Note: the PDK is modified. The flow below ran on IHP SG13G2 with a modified .lib file, in which the cells' delays, pin capacitances and power were randomly rescaled. The results are therefore not those of the original IHP SG13G2. The other PDK files (.lef, .gds, wire RC) are unchanged.

--- config.mk ---
export PLATFORM = ihp-sg13g2
export DESIGN_NAME = regbank_wb_arbiter
export DESIGN_NICKNAME = d
export VERILOG_FILES = /design/src/rtl/regbank_wb_arbiter.sv
export SDC_FILE = /design/constraint.sdc
export NUM_CORES = 1
export LEC_CHECK = 0
export ABC_CLOCK_PERIOD_IN_PS = 3800
export BUFFER_PORTS_ARGS = -buffer_cell sg13g2_buf_1
export CAP_MARGIN = 30
export CORE_ASPECT_RATIO = 2
export CORE_UTILIZATION = 40
export CTS_BUF_LIST = sg13g2_buf_4
export DETAILED_ROUTE_END_ITERATION = 10
export LIB_FILES = /design/modified/sg13g2_stdcell_typ_1p20V_25C.lib
export PLACE_DENSITY_LB_ADDON = 0.12
export SKIP_LAST_GASP = 1
export SLEW_MARGIN = 30
export SYNTH_ARGS = -nofsm -noshare
export SYNTH_HDL_FRONTEND = slang
export SYNTH_SLANG_ARGS = --single-unit
--- constraint.sdc ---
create_clock -name clock -period 3.8 [get_ports clock]
set_input_delay 0.57 -clock clock [delete_from_list [all_inputs] [get_ports clock]]
set_output_delay 0.57 -clock clock [all_outputs]
set_load 0.01 [all_outputs]
--- src/rtl/regbank_wb_arbiter.sv ---
// Write-back arbiter and scoreboard for the 8x16-bit register bank.
// The bank has a single write port. The ALU and memory-load write-back paths
// share it through valid/ready handshakes, and contention alternates between them.
// The winning write is registered onto rb_RegWrite/rb_rd/rb_data, so the bank's
// negedge write always sees stable values.
// A per-register pending bit records destinations that have been issued but not
// yet written back. Decode uses it to stall on read-after-write hazards.
//
//   state      | meaning
//   GRANT_ALU  | ALU won the most recent contention cycle (MEM wins the next one)
//   GRANT_MEM  | MEM won the most recent contention cycle (ALU wins the next one)

module regbank_wb_arbiter #(
    parameter int DATA_W   = 16,
    parameter int ADDR_W   = 3,
    parameter int NUM_REGS = 8
) (
    input  logic                clock,
    input  logic                reset_n,

    input  logic                alu_valid,
    output logic                alu_ready,
    input  logic [ADDR_W-1:0]   alu_rd,
    input  logic [DATA_W-1:0]   alu_data,

    input  logic                mem_valid,
    output logic                mem_ready,
    input  logic [ADDR_W-1:0]   mem_rd,
    input  logic [DATA_W-1:0]   mem_data,

    input  logic                issue_valid,
    input  logic [ADDR_W-1:0]   issue_rd,
    input  logic [ADDR_W-1:0]   rs,
    input  logic [ADDR_W-1:0]   rt,
    output logic                hazard,

    output logic                rb_RegWrite,
    output logic [ADDR_W-1:0]   rb_rd,
    output logic [DATA_W-1:0]   rb_data,
    output logic [NUM_REGS-1:0] pending
);

    typedef enum logic {
        GRANT_ALU = 1'b0,
        GRANT_MEM = 1'b1
    } grant_t;

    grant_t                r_last_grant;
    grant_t                w_last_grant_nxt;

    logic                  w_contention;
    logic                  w_alu_grant;
    logic                  w_mem_grant;
    logic                  w_xfer;
    logic [ADDR_W-1:0]     w_xfer_rd;
    logic [DATA_W-1:0]     w_xfer_data;

    logic                  r_rb_we;
    logic [ADDR_W-1:0]     r_rb_rd;
    logic [DATA_W-1:0]     r_rb_data;

    logic [NUM_REGS-1:0]   r_pending;
    logic [NUM_REGS-1:0]   w_pending_nxt;

    // Arbitration and next fairness state.
    // Grants are suppressed while reset is held, so nothing looks accepted
    // during reset. The grant depends only on the valid bits and the fairness
    // state, never on a requester's data.
    always_comb begin
        w_contention     = 1'b0;
        w_alu_grant      = 1'b0;
        w_mem_grant      = 1'b0;
        w_last_grant_nxt = r_last_grant;
        if (reset_n) begin
            w_contention = alu_valid & mem_valid;
            if (w_contention) begin
                if (r_last_grant == GRANT_ALU) begin
                    w_mem_grant      = 1'b1;
                    w_last_grant_nxt = GRANT_MEM;
                end else begin
                    w_alu_grant      = 1'b1;
                    w_last_grant_nxt = GRANT_ALU;
                end
            end else begin
                w_alu_grant = alu_valid;
                w_mem_grant = mem_valid;
            end
        end
    end

    // Select the winning write. At most one grant is ever active.
    always_comb begin
        w_xfer      = w_alu_grant | w_mem_grant;
        w_xfer_rd   = w_mem_grant ? mem_rd   : alu_rd;
        w_xfer_data = w_mem_grant ? mem_data : alu_data;
    end

    // Fairness state register. Reset leaves ALU as the last winner, so MEM takes
    // the first contention.
    always_ff @(posedge clock or negedge reset_n) begin
        if (!reset_n) begin
            r_last_grant <= GRANT_ALU;
        end else begin
            r_last_grant <= w_last_grant_nxt;
        end
    end

    // Output stage. The write enable is a one-cycle pulse per transfer.
    // Address and data hold between writes.
    always_ff @(posedge clock or negedge reset_n) begin
        if (!reset_n) begin
            r_rb_we   <= 1'b0;
            r_rb_rd   <= '0;
            r_rb_data <= '0;
        end else begin
            r_rb_we <= w_xfer;
            if (w_xfer) begin
                r_rb_rd   <= w_xfer_rd;
                r_rb_data <= w_xfer_data;
            end
        end
    end

    // Scoreboard next state. Clearing happens first, so an issue to the same
    // register in the same cycle re-reserves it.
    always_comb begin
        w_pending_nxt = r_pending;
        if (w_xfer) begin
            w_pending_nxt[w_xfer_rd] = 1'b0;
        end
        if (issue_valid) begin
            w_pending_nxt[issue_rd] = 1'b1;
        end
    end

    // Scoreboard register.
    always_ff @(posedge clock or negedge reset_n) begin
        if (!reset_n) begin
            r_pending <= '0;
        end else begin
            r_pending <= w_pending_nxt;
        end
    end

    // Hazard uses only the registered scoreboard. There is no same-cycle bypass.
    always_comb begin
        hazard = reset_n & (r_pending[rs] | r_pending[rt]);
    end

    // Drive the outputs.
    always_comb begin
        alu_ready   = w_alu_grant;
        mem_ready   = w_mem_grant;
        rb_RegWrite = r_rb_we;
        rb_rd       = r_rb_rd;
        rb_data     = r_rb_data;
        pending     = r_pending;
    end

endmodule

--- ihp-sg13g2_excerpts/config.mk ---
# From ihp-sg13g2/config.mk (excerpt)
# The design's config.mk overrides what is set with ?=.
export DONT_USE_CELLS += \
sg13g2_lgcp_1 \
sg13g2_sighold \
sg13g2_slgcp_1 \
sg13g2_dfrbp_2
export CORE_MARGIN ?= 17.5
export PLACE_DENSITY ?= 0.65
export MIN_ROUTING_LAYER    ?= Metal2
export MAX_ROUTING_LAYER    ?= Metal5
--- ihp-sg13g2_excerpts/tech.lef ---
# From ihp-sg13g2/lef/sg13g2_tech.lef (excerpt)
LAYER Metal1
  TYPE ROUTING ;
  DIRECTION HORIZONTAL ;
  PITCH 0.42 ;
  WIDTH 0.16 ;
END Metal1
LAYER Metal2
  TYPE ROUTING ;
  DIRECTION VERTICAL ;
  PITCH 0.48 ;
  WIDTH 0.20 ;
END Metal2
LAYER Metal3
  TYPE ROUTING ;
  DIRECTION HORIZONTAL ;
  PITCH 0.42 ;
  WIDTH 0.20 ;
END Metal3
LAYER Metal4
  TYPE ROUTING ;
  DIRECTION VERTICAL ;
  PITCH 0.48 ;
  WIDTH 0.20 ;
END Metal4
LAYER Metal5
  TYPE ROUTING ;
  DIRECTION HORIZONTAL ;
  PITCH 0.42 ;
  WIDTH 0.20 ;
END Metal5
# From ihp-sg13g2/lef/sg13g2_stdcell.lef (excerpt)
SITE CoreSite
  CLASS CORE ;
  SIZE 0.48 BY 3.78 ;
END CoreSite
--- ihp-sg13g2_excerpts/setRC.tcl ---
# From ihp-sg13g2/setRC.tcl (excerpt)
# kohm/um and pF/um, for estimates until the routed wires are extracted.
set_layer_rc -layer Metal2 -resistance 2.53519E-03 -capacitance 1.69121E-04
set_layer_rc -layer Metal3 -resistance 1.54329E-03 -capacitance 1.82832E-04
set_layer_rc -layer Metal4 -resistance 6.31424E-04 -capacitance 1.66454E-04
set_layer_rc -layer Metal5 -resistance 6.84051E-04 -capacitance 8.57431E-05
set_wire_rc -signal -resistance 2.07259E-03 -capacitance 1.73072E-04
set_wire_rc -clock -resistance 2.48603E-03 -capacitance 1.44812E-04
--- ihp-sg13g2_excerpts/modified/cells.lib ---
/* modified .lib (not the original values) */
/* An excerpt, not the whole library; the values are the modified ones that the flow read. Cells:
   for some kinds of gate, the type with the most total area after synthesis (run 1). It also covers
   part of the worst setup path after layout (run 1). Delay tables are given for some arcs of that
   path, cut to the rows and columns near its slews and loads. Further tables are examples, with
   their first few index points only. Everything else is left out. */
/* /design/modified/sg13g2_stdcell_typ_1p20V_25C.lib (modified) */
library (sg13g2_stdcell_typ_1p20V_25C) {
  delay_model : table_lookup;
  capacitive_load_unit (1,pf);
  leakage_power_unit : "1pW";
  time_unit : "1ns";
  voltage_unit : "1V";
  input_threshold_pct_fall : 50;
  input_threshold_pct_rise : 50;
  nom_voltage : 1.2;
  output_threshold_pct_fall : 50;
  output_threshold_pct_rise : 50;
  slew_lower_threshold_pct_fall : 20;
  slew_lower_threshold_pct_rise : 20;
  slew_upper_threshold_pct_fall : 80;
  slew_upper_threshold_pct_rise : 80;
  power_lut_template (POWER_7x7ds1) {
    variable_1 : input_transition_time;
    variable_2 : total_output_net_capacitance;
  }
  lu_table_template (TIMING_DELAY_7x7ds1) {
    variable_1 : input_net_transition;
    variable_2 : total_output_net_capacitance;
  }
  power_lut_template (passive_POWER_7x1ds1) {
    variable_1 : input_transition_time;
  }
  cell (sg13g2_a21oi_1) {
    area : 9.072;
    cell_leakage_power : 149.965;
    pin (Y) {
      direction : "output";
      function : "!((A1*A2)+B1)";
      timing () {
        related_pin : "A1";
        timing_sense : negative_unate;
        timing_type : combinational;
        cell_rise (TIMING_DELAY_7x7ds1) {
          index_1 ("0.0186, 0.0966");
          index_2 ("0.001, 0.0234, 0.039");
          values ( \
            "0.0544158, 0.207295, 0.311734", \
            "0.0842714, 0.244948, 0.349878" \
          );
        }
      }
    }
    pin (A1) {
      direction : "input";
      capacitance : 0.00358656;
      rise_capacitance : 0.00355324;
      fall_capacitance : 0.00361988;
    }
    pin (A2) {
      direction : "input";
      capacitance : 0.00362889;
      rise_capacitance : 0.00368403;
      fall_capacitance : 0.00357376;
    }
    pin (B1) {
      direction : "input";
      capacitance : 0.00342517;
      rise_capacitance : 0.00350907;
      fall_capacitance : 0.00334127;
    }
  }
  cell (sg13g2_buf_1) {
    area : 7.2576;
    pin (X) {
      direction : "output";
      function : "A";
      timing () {
        related_pin : "A";
        timing_sense : positive_unate;
        timing_type : combinational;
        cell_rise (TIMING_DELAY_7x7ds1) {
          index_1 ("0.0966, 0.174, 0.3294, 0.6408");
          index_2 ("0.001, 0.0234, 0.039, 0.0648, 0.108");
          values ( \
            "0.146865, 0.264134, 0.341389, 0.468501, 0.681492", \
            "0.183705, 0.302279, 0.379387, 0.506714, 0.71942", \
            "0.235247, 0.358786, 0.435749, 0.562501, 0.774957", \
            "0.304539, 0.440744, 0.517047, 0.643637, 0.855305" \
          );
        }
      }
    }
    pin (A) {
      direction : "input";
      capacitance : 0.00269343;
      rise_capacitance : 0.00272835;
      fall_capacitance : 0.00265852;
    }
  }
  cell (sg13g2_buf_16) {
    area : 45.36;
    cell_leakage_power : 3158.69;
    pin (X) {
      direction : "output";
      function : "A";
    }
    pin (A) {
      direction : "input";
      capacitance : 0.0202894;
      rise_capacitance : 0.0206296;
      fall_capacitance : 0.0199492;
    }
  }
  cell (sg13g2_dfrbpq_1) {
    area : 48.9888;
    cell_leakage_power : 689.197;
    pin (Q) {
      direction : "output";
      function : "IQ";
      timing () {
        related_pin : "CLK";
        timing_sense : non_unate;
        timing_type : rising_edge;
        cell_fall (TIMING_DELAY_7x7ds1) {
          index_1 ("0.0186, 0.0966");
          index_2 ("0.001, 0.0234");
          values ( \
            "0.251485, 0.340862", \
            "0.312787, 0.40237" \
          );
        }
      }
    }
    pin (CLK) {
      direction : "input";
      capacitance : 0.00321283;
      rise_capacitance : 0.00344445;
      fall_capacitance : 0.00294261;
      internal_power () {
        rise_power (passive_POWER_7x1ds1) {
          index_1 ("0.0186, 0.0966");
          values ( \
            "0.0121515, 0.0117266" \
          );
        }
      }
    }
    pin (D) {
      direction : "input";
      capacitance : 0.00164676;
      rise_capacitance : 0.00163505;
      fall_capacitance : 0.00165848;
    }
    pin (RESET_B) {
      direction : "input";
      capacitance : 0.00590053;
      rise_capacitance : 0.00591204;
      fall_capacitance : 0.00589092;
    }
    ff (IQ,IQN) {
      clear : "RESET_B'";
      clocked_on : "CLK";
      next_state : "D";
    }
  }
  cell (sg13g2_inv_1) {
    area : 5.4432;
    cell_leakage_power : 108.366;
    pin (Y) {
      direction : "output";
      function : "!(A)";
    }
    pin (A) {
      direction : "input";
      capacitance : 0.00364166;
      rise_capacitance : 0.00370738;
      fall_capacitance : 0.00357595;
    }
  }
  cell (sg13g2_inv_8) {
    area : 18.144;
    pin (Y) {
      direction : "output";
      function : "!(A)";
      timing () {
        related_pin : "A";
        timing_sense : negative_unate;
        timing_type : combinational;
        cell_rise (TIMING_DELAY_7x7ds1) {
          index_1 ("0.174, 0.3294, 0.6408, 1.263");
          index_2 ("0.001, 0.1872");
          values ( \
            "0.0417278, 0.183156", \
            "0.0503074, 0.242149", \
            "0.0596396, 0.32767", \
            "0.0676429, 0.438232" \
          );
        }
      }
    }
    pin (A) {
      direction : "input";
      capacitance : 0.0285124;
      rise_capacitance : 0.0290222;
      fall_capacitance : 0.0280026;
    }
  }
  cell (sg13g2_mux2_1) {
    area : 18.144;
    cell_leakage_power : 428.63;
    pin (X) {
      direction : "output";
      function : "(!S*A0)+(S*A1)";
      timing () {
        related_pin : "A0";
        timing_sense : positive_unate;
        timing_type : combinational;
        cell_rise (TIMING_DELAY_7x7ds1) {
          index_1 ("0.0186, 0.0966");
          index_2 ("0.001, 0.0234");
          values ( \
            "0.110423, 0.209128", \
            "0.16006, 0.25923" \
          );
        }
      }
      internal_power () {
        related_pin : "S";
        rise_power (POWER_7x7ds1) {
          index_1 ("0.0186, 0.0966, 0.174");
          index_2 ("0.001, 0.0234");
          values ( \
            "0.00644451, 0.00671473", \
            "0.00637966, 0.00663618", \
            "0.0063575, 0.00656376" \
          );
        }
      }
    }
    pin (A0) {
      direction : "input";
      capacitance : 0.00300299;
      rise_capacitance : 0.00304885;
      fall_capacitance : 0.00295713;
    }
    pin (A1) {
      direction : "input";
      capacitance : 0.00311538;
      rise_capacitance : 0.00316105;
      fall_capacitance : 0.00306971;
    }
    pin (S) {
      direction : "input";
      capacitance : 0.00545433;
      rise_capacitance : 0.00550432;
      fall_capacitance : 0.00540435;
    }
  }
  cell (sg13g2_nand2_2) {
    area : 10.8864;
    pin (Y) {
      direction : "output";
      function : "!(A*B)";
      timing () {
        related_pin : "B";
        timing_sense : negative_unate;
        timing_type : combinational;
        cell_rise (TIMING_DELAY_7x7ds1) {
          index_1 ("0.0966, 0.174, 0.3294");
          index_2 ("0.001, 0.0468, 0.078");
          values ( \
            "0.094619, 0.258998, 0.345883", \
            "0.118727, 0.326009, 0.422163", \
            "0.150661, 0.431281, 0.55127" \
          );
        }
      }
    }
    pin (A) {
      direction : "input";
      capacitance : 0.00833151;
      rise_capacitance : 0.00846949;
      fall_capacitance : 0.00819355;
    }
    pin (B) {
      direction : "input";
      capacitance : 0.00851256;
      rise_capacitance : 0.00886894;
      fall_capacitance : 0.00815619;
    }
  }
  cell (sg13g2_nand3_1) {
    area : 9.072;
    pin (Y) {
      direction : "output";
      function : "!(A*B*C)";
      timing () {
        related_pin : "C";
        timing_sense : negative_unate;
        timing_type : combinational;
        cell_fall (TIMING_DELAY_7x7ds1) {
          index_1 ("0.0186, 0.0966, 0.174");
          index_2 ("0.001, 0.0234, 0.039, 0.0648");
          values ( \
            "0.110873, 0.373475, 0.553759, 0.852172", \
            "0.160812, 0.4341, 0.615351, 0.91399", \
            "0.193785, 0.485355, 0.668993, 0.968297" \
          );
        }
      }
    }
    pin (A) {
      direction : "input";
      capacitance : 0.00429086;
      rise_capacitance : 0.00434445;
      fall_capacitance : 0.00423726;
    }
    pin (B) {
      direction : "input";
      capacitance : 0.00448414;
      rise_capacitance : 0.00464122;
      fall_capacitance : 0.00432706;
    }
    pin (C) {
      direction : "input";
      capacitance : 0.00443896;
      rise_capacitance : 0.00461937;
      fall_capacitance : 0.00425855;
    }
  }
  cell (sg13g2_nand3b_1) {
    area : 12.7008;
    cell_leakage_power : 166.81;
    pin (Y) {
      direction : "output";
      function : "!(!A_N*B*C)";
    }
    pin (A_N) {
      direction : "input";
      capacitance : 0.00331161;
      rise_capacitance : 0.00335625;
      fall_capacitance : 0.00326696;
    }
    pin (B) {
      direction : "input";
      capacitance : 0.0044299;
      rise_capacitance : 0.0045874;
      fall_capacitance : 0.0042724;
    }
    pin (C) {
      direction : "input";
      capacitance : 0.00445486;
      rise_capacitance : 0.00463561;
      fall_capacitance : 0.00427411;
    }
  }
  cell (sg13g2_nor4_1) {
    area : 10.8864;
    cell_leakage_power : 145.652;
    pin (Y) {
      direction : "output";
      function : "!(A+B+C+D)";
      timing () {
        related_pin : "A";
        timing_sense : negative_unate;
        timing_type : combinational;
        cell_rise (TIMING_DELAY_7x7ds1) {
          index_1 ("0.0186, 0.0966");
          index_2 ("0.001, 0.0234");
          values ( \
            "0.127457, 0.420862", \
            "0.155277, 0.44954" \
          );
        }
      }
    }
    pin (A) {
      direction : "input";
      capacitance : 0.00445026;
      rise_capacitance : 0.00439908;
      fall_capacitance : 0.00450142;
    }
    pin (B) {
      direction : "input";
      capacitance : 0.00447447;
      rise_capacitance : 0.00446087;
      fall_capacitance : 0.00448806;
    }
    pin (C) {
      direction : "input";
      capacitance : 0.00442877;
      rise_capacitance : 0.00444939;
      fall_capacitance : 0.00440814;
    }
    pin (D) {
      direction : "input";
      capacitance : 0.00422056;
      rise_capacitance : 0.00435745;
      fall_capacitance : 0.00408369;
    }
  }
  cell (sg13g2_o21ai_1) {
    area : 9.072;
    cell_leakage_power : 293.805;
    pin (Y) {
      direction : "output";
      function : "!((A1+A2)*B1)";
      timing () {
        related_pin : "A1";
        timing_sense : negative_unate;
        timing_type : combinational;
        cell_rise (TIMING_DELAY_7x7ds1) {
          index_1 ("0.0186, 0.0966, 0.174");
          index_2 ("0.001, 0.0234");
          values ( \
            "0.0808782, 0.270589", \
            "0.115371, 0.309799", \
            "0.1378, 0.343356" \
          );
        }
      }
      internal_power () {
        related_pin : "B1";
        rise_power (POWER_7x7ds1) {
          index_1 ("0.0186, 0.0966, 0.174");
          index_2 ("0.001, 0.0234");
          values ( \
            "0.00229577, 0.00299195", \
            "0.00208786, 0.002672", \
            "0.00228886, 0.0024759" \
          );
        }
      }
    }
    pin (A1) {
      direction : "input";
      capacitance : 0.00509104;
      rise_capacitance : 0.00523091;
      fall_capacitance : 0.00495117;
    }
    pin (A2) {
      direction : "input";
      capacitance : 0.00504431;
      rise_capacitance : 0.00532659;
      fall_capacitance : 0.00476203;
    }
    pin (B1) {
      direction : "input";
      capacitance : 0.00484654;
      rise_capacitance : 0.00498243;
      fall_capacitance : 0.00471066;
    }
  }
  cell (sg13g2_xnor2_1) {
    area : 14.5152;
    cell_leakage_power : 426.54;
    pin (Y) {
      direction : "output";
      function : "!(A^B)";
      timing () {
        related_pin : "A";
        timing_sense : non_unate;
        timing_type : combinational;
        cell_rise (TIMING_DELAY_7x7ds1) {
          index_1 ("0.0186, 0.0966");
          index_2 ("0.001, 0.0234, 0.039");
          values ( \
            "0.0707149, 0.24234, 0.359251", \
            "0.106519, 0.284158, 0.401543" \
          );
        }
      }
    }
    pin (A) {
      direction : "input";
      capacitance : 0.00803916;
      rise_capacitance : 0.00808662;
      fall_capacitance : 0.0079917;
    }
    pin (B) {
      direction : "input";
      capacitance : 0.00727628;
      rise_capacitance : 0.00730674;
      fall_capacitance : 0.00724582;
    }
  }
}
(results with the modified .lib)
# Word-level counts from Yosys, hierarchy flattened
# Index checks and enable logic that the tools add are counted.
[classes]
n_mux = 18
reduce_logical = 3
n_lt_le_gt_ge = 6
bitwise_logic = 7
[ops]
columns = ["op", "count"]
rows = [
  ["3-bit by 4-bit less-than comparator with 1-bit output, second input constant", 4],
  ["16-bit 2-to-1 mux", 1],
  ["8-bit 2-to-1 mux", 2],
  ["1-bit 2-to-1 mux", 10],
  ["8-bit AND", 1],
  ["8-bit NOT", 1],
  ["8-bit OR", 1],
  ["1-bit binary-select mux with 3-bit select", 2],
  ["1-bit demux with 3-bit select", 2],
  ["3-bit by 1-bit >= comparator with 1-bit output, second input constant", 2],
  ["3-bit 2-to-1 mux", 1],
  ["1-bit AND", 2],
  ["1-bit logical AND", 2],
  ["1-bit OR", 2],
  ["2-bit AND reduction", 1],
]
[word_totals]
ff_bits = 29
out_inout_bits = 31
in_bits = 52
elab_cells = 39

# Longest topological paths before layout
# Gate-level depths: netlist (run 1).
[logic_depth]
depth_word = 13
mapped_depth = 8
mapped_depth_nobuf = 6

# Worst setup path before layout (run 1)
# No wires, ideal clock.
[synth_path]
path_kind = "in2reg"
from = "input alu_valid"
to = "register r_rb_rd[1] (netlist: rb_rd[1])"
required_time_ns = 3.593
arrival_time_ns = 1.743
path_slack_ns = 1.849
n_path_buf = 2
setup_time_ns = 0.207
stages = 7
cell_sequence = "nand2_2 nand3_1 buf_8 inv_8 buf_16 mux2_1 mux2_1"
[synth_via]
elab_chain_cells = 4
elab_cells_between_ends = 7
cone_classes = "mux: 5; bitwise: 2"
[synth_rtl]
columns = ["element", "line", "source"]
rows = [
  ["start, declared", "21", "input logic alu_valid,"],
  ["1-bit AND *", "75", "w_contention = alu_valid & mem_valid;"],
  ["1-bit 2-to-1 mux *", "76", "if (w_contention) begin"],
  ["1-bit 2-to-1 mux *", "74", "if (reset_n) begin"],
  ["net mem_ready", "27", "output logic mem_ready,"],
  ["3-bit 2-to-1 mux / 1-bit OR (equally long branches)", "94, 93", ""],
  ["end signal, assigned", "118", "r_rb_rd <= w_xfer_rd;"],
  ["end, declared", "59", "logic [ADDR_W-1:0] r_rb_rd;"],
]
# The timed path passes the listed nets; every way through them passes the cells marked *.
# A chain may end at the register's enable or synchronous reset.

# Worst setup path after layout (run 1)
[layout_path]
from = "register r_last_grant"
to = "output mem_ready"
[layout_via]
elab_chain_cells = 3
[layout_rtl]
columns = ["element", "line", "source"]
rows = [
  ["start, declared", "48", "grant_t r_last_grant;"],
  ["start signal, assigned", "104", "r_last_grant <= w_last_grant_nxt;"],
  ["1-bit 2-to-1 mux", "77", "if (r_last_grant == GRANT_ALU) begin"],
  ["1-bit 2-to-1 mux", "76", ""],
  ["1-bit 2-to-1 mux", "74", ""],
  ["end, declared", "27", ""],
]
# Every way passes these cells.

# Use of the excerpt's cells after synthesis (run 1)
[synth_cells_by_type]
columns = ["cell_type", "count", "total_area_um2"]
rows = [
  ["dfrbpq_1", 29, 1420.7],
  ["mux2_1", 34, 616.9],
  ["o21ai_1", 16, 145.2],
  ["buf_16", 2, 90.7],
  ["nand3b_1", 7, 88.9],
  ["nand3_1", 5, 45.4],
  ["nor4_1", 4, 43.5],
  ["a21oi_1", 4, 36.3],
  ["inv_1", 5, 27.2],
  ["inv_8", 1, 18.1],
  ["xnor2_1", 1, 14.5],
  ["nand2_2", 1, 10.9],
  ["other types (10)", 36, 578.8],
  ["total", 145, 3137.1],
]

# Slew, load and delay along the final worst setup path (run 1)
# Loads are pin plus wire capacitance. Wire resistance can move a delay away from a plain table lookup.
[layout_path_start]
path_kind = "reg2out"
launch_clk_at_ns = 0.4500
[layout_arcs]
columns = ["cell_type", "pins", "edge_in_out", "wire_delay_in_ns", "in_slew_ns", "load_pF", "cell_delay_ns"]
rows = [
  ["dfrbpq_1", "CLK to Q", "rise to fall", 0.0000, 0.0756, 0.0218, 0.3793],
  ["nand2_2", "B to Y", "fall to rise", 0.0002, 0.1214, 0.0052, 0.1187],
  ["nand3_1", "C to Y", "rise to fall", 0.0000, 0.0897, 0.0344, 0.5557],
  ["inv_8", "A to Y", "fall to rise", 0.0004, 0.5899, 0.0306, 0.0986],
  ["buf_1", "A to X", "rise to rise", 0.0004, 0.1020, 0.0466, 0.3807],
  ["buf_1", "A to X", "rise to rise", 0.0013, 0.3442, 0.0118, 0.2986],
]
[layout_capture]
arrival_time_ns = 2.2841
required_time_ns = 3.2300
path_slack_ns = 0.9459

(results with the modified .lib)
==> flow_metrics.env, run 1 <==
export IMPL_status="finished, final reports clean"
export IMPL_gr_usage_all_layers_pct=6.79
export IMPL_numCtsBuffers=9
export IMPL_cts_sinks=29
export IMPL_num_vias=1429
export IMPL_fp_dieH_microns=160
export IMPL_coreArea_sq_mm=0.00749
export IMPL_syn_area_sq_mm=0.00314
export IMPL_cp_end_kind="output pin"
export IMPL_p_leak_nw=455
export IMPL_slowest_delay_ps=560
export IMPL_final_common_cell="buf_1"
export IMPL_cts_tree="built"
export IMPL_ys_seq_elements=29
export IMPL_drc=0
export IMPL_grt_pass1_wl_microns=10800
export IMPL_grt_max_degree=9
export IMPL_path_class="reg2out"
export IMPL_most_common_layout_cells="buf_1 (98), mux2_1 (34), dfrbpq_1 (29)"
export IMPL_crit_family="buffers and inverters"
export IMPL_detail_route_wl_per_cell_microns=29.2
export IMPL_arrival_ps=2280
export IMPL_clkTransAtPathRegs_ps=80
export IMPL_post_place_cells=234
export IMPL_crit_required_ps=3230
export IMPL_slowest_stage="nand3_1"
export IMPL_htree_levels=3
export IMPL_rows=32
export IMPL_avgSynthCellArea_sq_um=21.6
export IMPL_syn2layout_area_growth_pct=21.2
export IMPL_yosysUniqueCellTypes=22
export IMPL_powerDensity_mw_per_mm2=243
export IMPL_tns_ps=0
export IMPL_drv_slew=0
export IMPL_tightest_slew_ps=590
export IMPL_cts_root_buffer="buf_4"
export IMPL_totalWireLength_microns=7180
export IMPL_diodes=0
export IMPL_clkLatencyLatePin_ps=450
export IMPL_routed_wl_metal3_microns=2650
export IMPL_firstDrtPassIters=4
export IMPL_hpwl_microns=6110
export IMPL_fin_crit_sh_pct=75.1
export IMPL_crit_fanout=6
export IMPL_synth_warnings=1
export IMPL_max_cap_viol_count=0
export IMPL_rsz0062_at_grt="false"
export IMPL_chipWidth_microns=97.6
export IMPL_ant_nets=0
export IMPL_clock_path_buffers=2
export IMPL_metal2Wirelength_microns=4460
export IMPL_critPathBufInv=3
export IMPL_yosysSeqAreaShare_pct=45.3
export IMPL_finClkSkew_ps=8.10
export IMPL_port_buffers=82
export IMPL_critical_path_most_common_cell="buf_1"
export IMPL_dr_first_iter_drc_count=69
export IMPL_hold_viol=0
export IMPL_drv_fanout=0
export IMPL_cts_setup_buffers=0
export IMPL_crit_chain="nand2_2, nand3_1, inv_8, buf_1, buf_1"
export IMPL_layout_cells_non_filler=246
export IMPL_layout_drive_gt1_share_pct=8.13
export IMPL_tapCellCount=0
export IMPL_grt_ovfl_total=0
export IMPL_antenna_found_initial=0
export IMPL_syn_num_nets=197
export IMPL_slew_headroom_pct=76.5
export IMPL_globalplace_congestion=0.519
export IMPL_vias_per_cell=5.81
export IMPL_dieArea_sq_mm=0.0156
export IMPL_setup_violations=0
export IMPL_syn_inst=145
export IMPL_finalCriticalPeriod_ps=2850
export IMPL_start_util_pct=41.9
export IMPL_startpoint_type="flip-flop"
export IMPL_ctsHoldBuffers=0
export IMPL_hp_class="reg2reg"
export IMPL_ir_drop_uv=1830
export IMPL_final_nets=297
export IMPL_top_level_ports=83
export IMPL_post_cts_resized=0
export IMPL_grt_pass1_vias=1507
export IMPL_fmax_ghz=0.350
export IMPL_metal4_length_microns=64
-- registers in the layout, indices dropped and copies added (netlist names) --
signal / count
r_last_grant: 1
rb_rd: 3
pending: 8
rb_RegWrite: 1
rb_data: 16
-- per-stage QoR --
step                      total power (W)  util (%)  hold slack, ps  setup slack, ps  instance area [sq um]
after floorplan                  0.000675         -             492             1850                   3140
after global placement           0.000743      48.8             501             1050                   3650
after detailed placement         0.000749      48.8             503              976                   3650
after CTS                        0.000931      50.8             541              871                   3800
after global routing             0.000965      50.8             530              730                   3800
final                            0.000922      50.8             534              946                   3800
-- per-layer routing --
| layer | global-route usage [%] | share of wire [%] |
|---|---|---|
| Metal5 | 0 | 0 |
| Metal4 | 0 | 0.89 |
| Metal3 | 8.47 | 37 |
| Metal2 | 20.0 | 62 |
-- cell families (layout without fill, tap and decap cells) --
logic type,Yosys count,after routing,synth area share [%]
compound gates,22,22,6.59
xor+xnor,1,1,0.463
buf+inv,15,116,7.63
flops,29,29,45.3
mux,47,47,30.2
simple gates,31,31,9.77
-- path summary, 6_finish.rpt --
| check | startpoint | to | slack [ps] | depth (start not counted) |
|---|---|---|---|---|
| worst max-delay path | r_last_grant | mem_ready | 950 | 5 |
| worst min-delay path | pending[0] | pending[0] | 530 | 1 |
| worst max register to register | r_last_grant | pending[4] | 1420 | 6 |
| worst min register to register | pending[0] | pending[0] | 530 | 1 |
| max in group asynchronous | reset_n | pending[6] | 1750 | 4 |
| min in group asynchronous | reset_n | rb_data[0] | 950 | 2 |
-- synthesized netlist by cell type --
library cell  count  area share, %
mux2_1           34             20
dfrbpq_1         29             45
o21ai_1          16            4.6
mux2_2            9            5.7
nand3b_1          7            2.8
inv_1             5           0.87
nand2_1           5            1.2
nand3_1           5            1.4
a21oi_1           4            1.2
mux4_1            4            4.9
nand2b_1          4            1.2
nor4_1            4            1.4
buf_2             3           0.87
nor2b_1           3           0.87
a21o_1            2           0.81
buf_16            2            2.9
buf_4             2           0.93
buf_8             2            1.5
nor3_1            2           0.58
inv_8             1           0.58
nand2_2           1           0.35
xnor2_1           1           0.46
-- final cells by class --
class,instances,area [sq um]
Clock buffer,9,131
Clock inverter,3,16.3
Fill cell,435,3690
Inverter,6,45.4
Multi-Input combinational cell,101,1480
Sequential cell,29,1420
Timing Repair Buffer,98,711
-- power by group --
group,total [W],switching (W),internal (W)
Clock,0.000186,0.0000825,0.000103
Sequential,0.000561,0.0000312,0.000530
Combinational,0.000175,0.0000898,0.0000856
Total,0.000922,0.000203,0.000718
-- worst reg2reg max path, stage delays in order (launching register included) --
cell and delay [ps]:
dfrbpq_1 380, nand2_2 120, nand3_1 560, buf_1 530
nor4_1 270, o21ai_1 190, a21o_1 170
Power figures use the tool's default switching activity.
==> run 2, diff against run 1 <==
- ABC_CLOCK_PERIOD_IN_PS: 3800 -> 2750
- clock period: 3.8 -> 2.75 ns (I/O delays scaled with it)
(results with the modified .lib)
==> run 2 against run 1 <==
Net effect: hold slack worse by 120 ps; count of clock-buffer cells in the layout unchanged; setup slack worse by 640 ps; non-clock buffer count stayed put; total power is 38% higher.
==> flow_metrics.env, run 2 (synthesis gave the netlist of run 1 again) <==
export IMPL_status="finished, final reports clean"
export IMPL_most_common_layout_cells="buf_1 (95), mux2_1 (34), dfrbpq_1 (29)"
export IMPL_finClkSkew_ps=3.78
export IMPL_drv_fanout=0
export IMPL_detail_route_wl_per_cell_microns=28.9
export IMPL_setup_violations=0
export IMPL_tns_ps=0
export IMPL_hp_class="in2reg"
export IMPL_metal2Wirelength_microns=4170
export IMPL_final_common_cell="buf_1"
export IMPL_ir_drop_uv=2100
export IMPL_num_vias=1451
export IMPL_crit_chain="nand2_2, nand3_1, buf_4, inv_8, buf_1, buf_1"
export IMPL_firstDrtPassIters=4
export IMPL_largest_reg_flops=16
export IMPL_metal4_length_microns=239
export IMPL_syn2layout_area_growth_pct=21.5
export IMPL_cts_root_buffer="buf_4"
export IMPL_p_leak_nw=451
export IMPL_pre_cts_slack_ps=220
export IMPL_path_class="reg2out"
export IMPL_tapCellCount=0
export IMPL_clock_path_buffers=2
export IMPL_numCtsBuffers=9
export IMPL_post_cts_resized=0
export IMPL_r2r_end="rb_data[0]"
export IMPL_ant_nets=0
export IMPL_gr_usage_all_layers_pct=6.62
export IMPL_hpwl_microns=5970
export IMPL_coreArea_sq_mm=0.00749
export IMPL_fp_dieH_microns=160
export IMPL_critPathBufInv=4
export IMPL_port_buffers=82
export IMPL_htree_levels=3
export IMPL_power_w=0.00128
export IMPL_use_metal3_pct=8.43
export IMPL_use_metal2_pct=19.3
export IMPL_globalRoutemetal4Util_pct=0
export IMPL_powerDensity_mw_per_mm2=335
export IMPL_hold_viol=0
export IMPL_finalCriticalPeriod_ps=2450
export IMPL_holdWs_ps=417
export IMPL_layout_drive_gt1_share_pct=9.35
export IMPL_final_nets=297
export IMPL_start_util_pct=41.9
export IMPL_grt_max_degree=9
export IMPL_hold_start="issue_rd[1]"
export IMPL_ff2ff_setup_slack_ps=670
export IMPL_totalWireLength_microns=7110
export IMPL_slew_headroom_pct=82.6
export IMPL_clkLatencyLatePin_ps=440
export IMPL_slowest_delay_ps=380
export IMPL_rsz0062_at_grt="false"
export IMPL_grt_ovfl_total=0
export IMPL_layout_setup_ws_ps=302
export IMPL_rows=32
export IMPL_top_level_ports=83
export IMPL_crit_family="buffers and inverters"
export IMPL_holdPathEnd="pending[4]"
export IMPL_drc=0
export IMPL_startpoint_type="flip-flop"
export IMPL_layout_cells_non_filler=246
export IMPL_routed_wl_metal3_microns=2700
export IMPL_diodes=0
export IMPL_post_place_cells=233
export IMPL_dr_first_iter_drc_count=62
export IMPL_critical_path_most_common_cell="buf_1"
export IMPL_clkTransAtPathRegs_ps=70
export IMPL_dieArea_sq_mm=0.0156
export IMPL_drv_slew=0
export IMPL_tightest_slew_ps=437
export IMPL_slowest_stage="dfrbpq_1"
export IMPL_hold_path_depth=3
export IMPL_reg2reg_depth=7
export IMPL_max_cap_viol_count=0
export IMPL_r2r_start="r_last_grant"
export IMPL_fin_crit_sh_pct=89.0
export IMPL_cts_tree="built"
export IMPL_crit_required_ps=2340
export IMPL_globalplace_congestion=0.503
export IMPL_arrival_ps=2040
export IMPL_grt_pass1_wl_microns=10700
export IMPL_chipWidth_microns=97.6
export IMPL_antenna_found_initial=0
export IMPL_vias_per_cell=5.90
export IMPL_crit_fanout=7
export IMPL_fmax_ghz=0.408
export IMPL_grt_most_used_layer="Metal2"
export IMPL_cts_sinks=29
export IMPL_cp_end_kind="output pin"
export IMPL_grt_pass1_vias=1513
run 2: cell types whose count changed in the layout (fill, tap and decap cells not counted):
cell / delta
buf_1: -3
buf_2: +2
buf_4: +1
run 2: metal layers:
metal   share of wire (%)  vias up
Metal1                  -      754
Metal2                 59      664
Metal3                 38       33
Metal4                3.4        0
Metal5                  0        -
run 2: cell type report:
type | count | area [sq um]
Clock buffer | 9 | 131
Fill cell | 439 | 3680
Multi-Input combinational cell | 101 | 1480
Sequential cell | 29 | 1420
Inverter | 6 | 45.4
Timing Repair Buffer | 98 | 722
Clock inverter | 3 | 16.3
run 2: through the flow:
stage / utilization (%) / instance area, sq um
final: 50.9 / 3810
after global routing: 50.9 / 3810
after floorplan: - / 3140
after CTS: 50.7 / 3800
after detailed placement: 48.7 / 3650
after global placement: 48.7 / 3650
run 2: timing repair:
action | in CTS | in global routing
hold endpoints to repair | 0 | 0
hold buffers | 0 | 0
setup buffers | 0 | 1
setup endpoints to repair | 0 | 1
run 2: worst max-delay path by stage:
stage,startpoint,endpoint,cells after the start
after floorplan,alu_valid,rb_rd[1],7
after global placement,alu_valid,pending[4],7
after detailed placement,alu_valid,pending[4],7
after CTS,r_last_grant,mem_ready,5
after global routing,r_last_grant,mem_ready,6
final,r_last_grant,mem_ready,6
run 2: power breakdown:
| part | total (W) | internal, W | switching, W |
|---|---|---|---|
| Sequential | 0.000777 | 0.000732 | 0.0000450 |
| Combinational | 0.000242 | 0.000119 | 0.000123 |
| Clock | 0.000259 | 0.000143 | 0.000115 |
| Total | 0.00128 | 0.000994 | 0.000283 |
run 2: tightest hold or removal path, cell delays in order:
cell	delay [ps]
buf_1	200
nor3_1	100
a21o_1	100
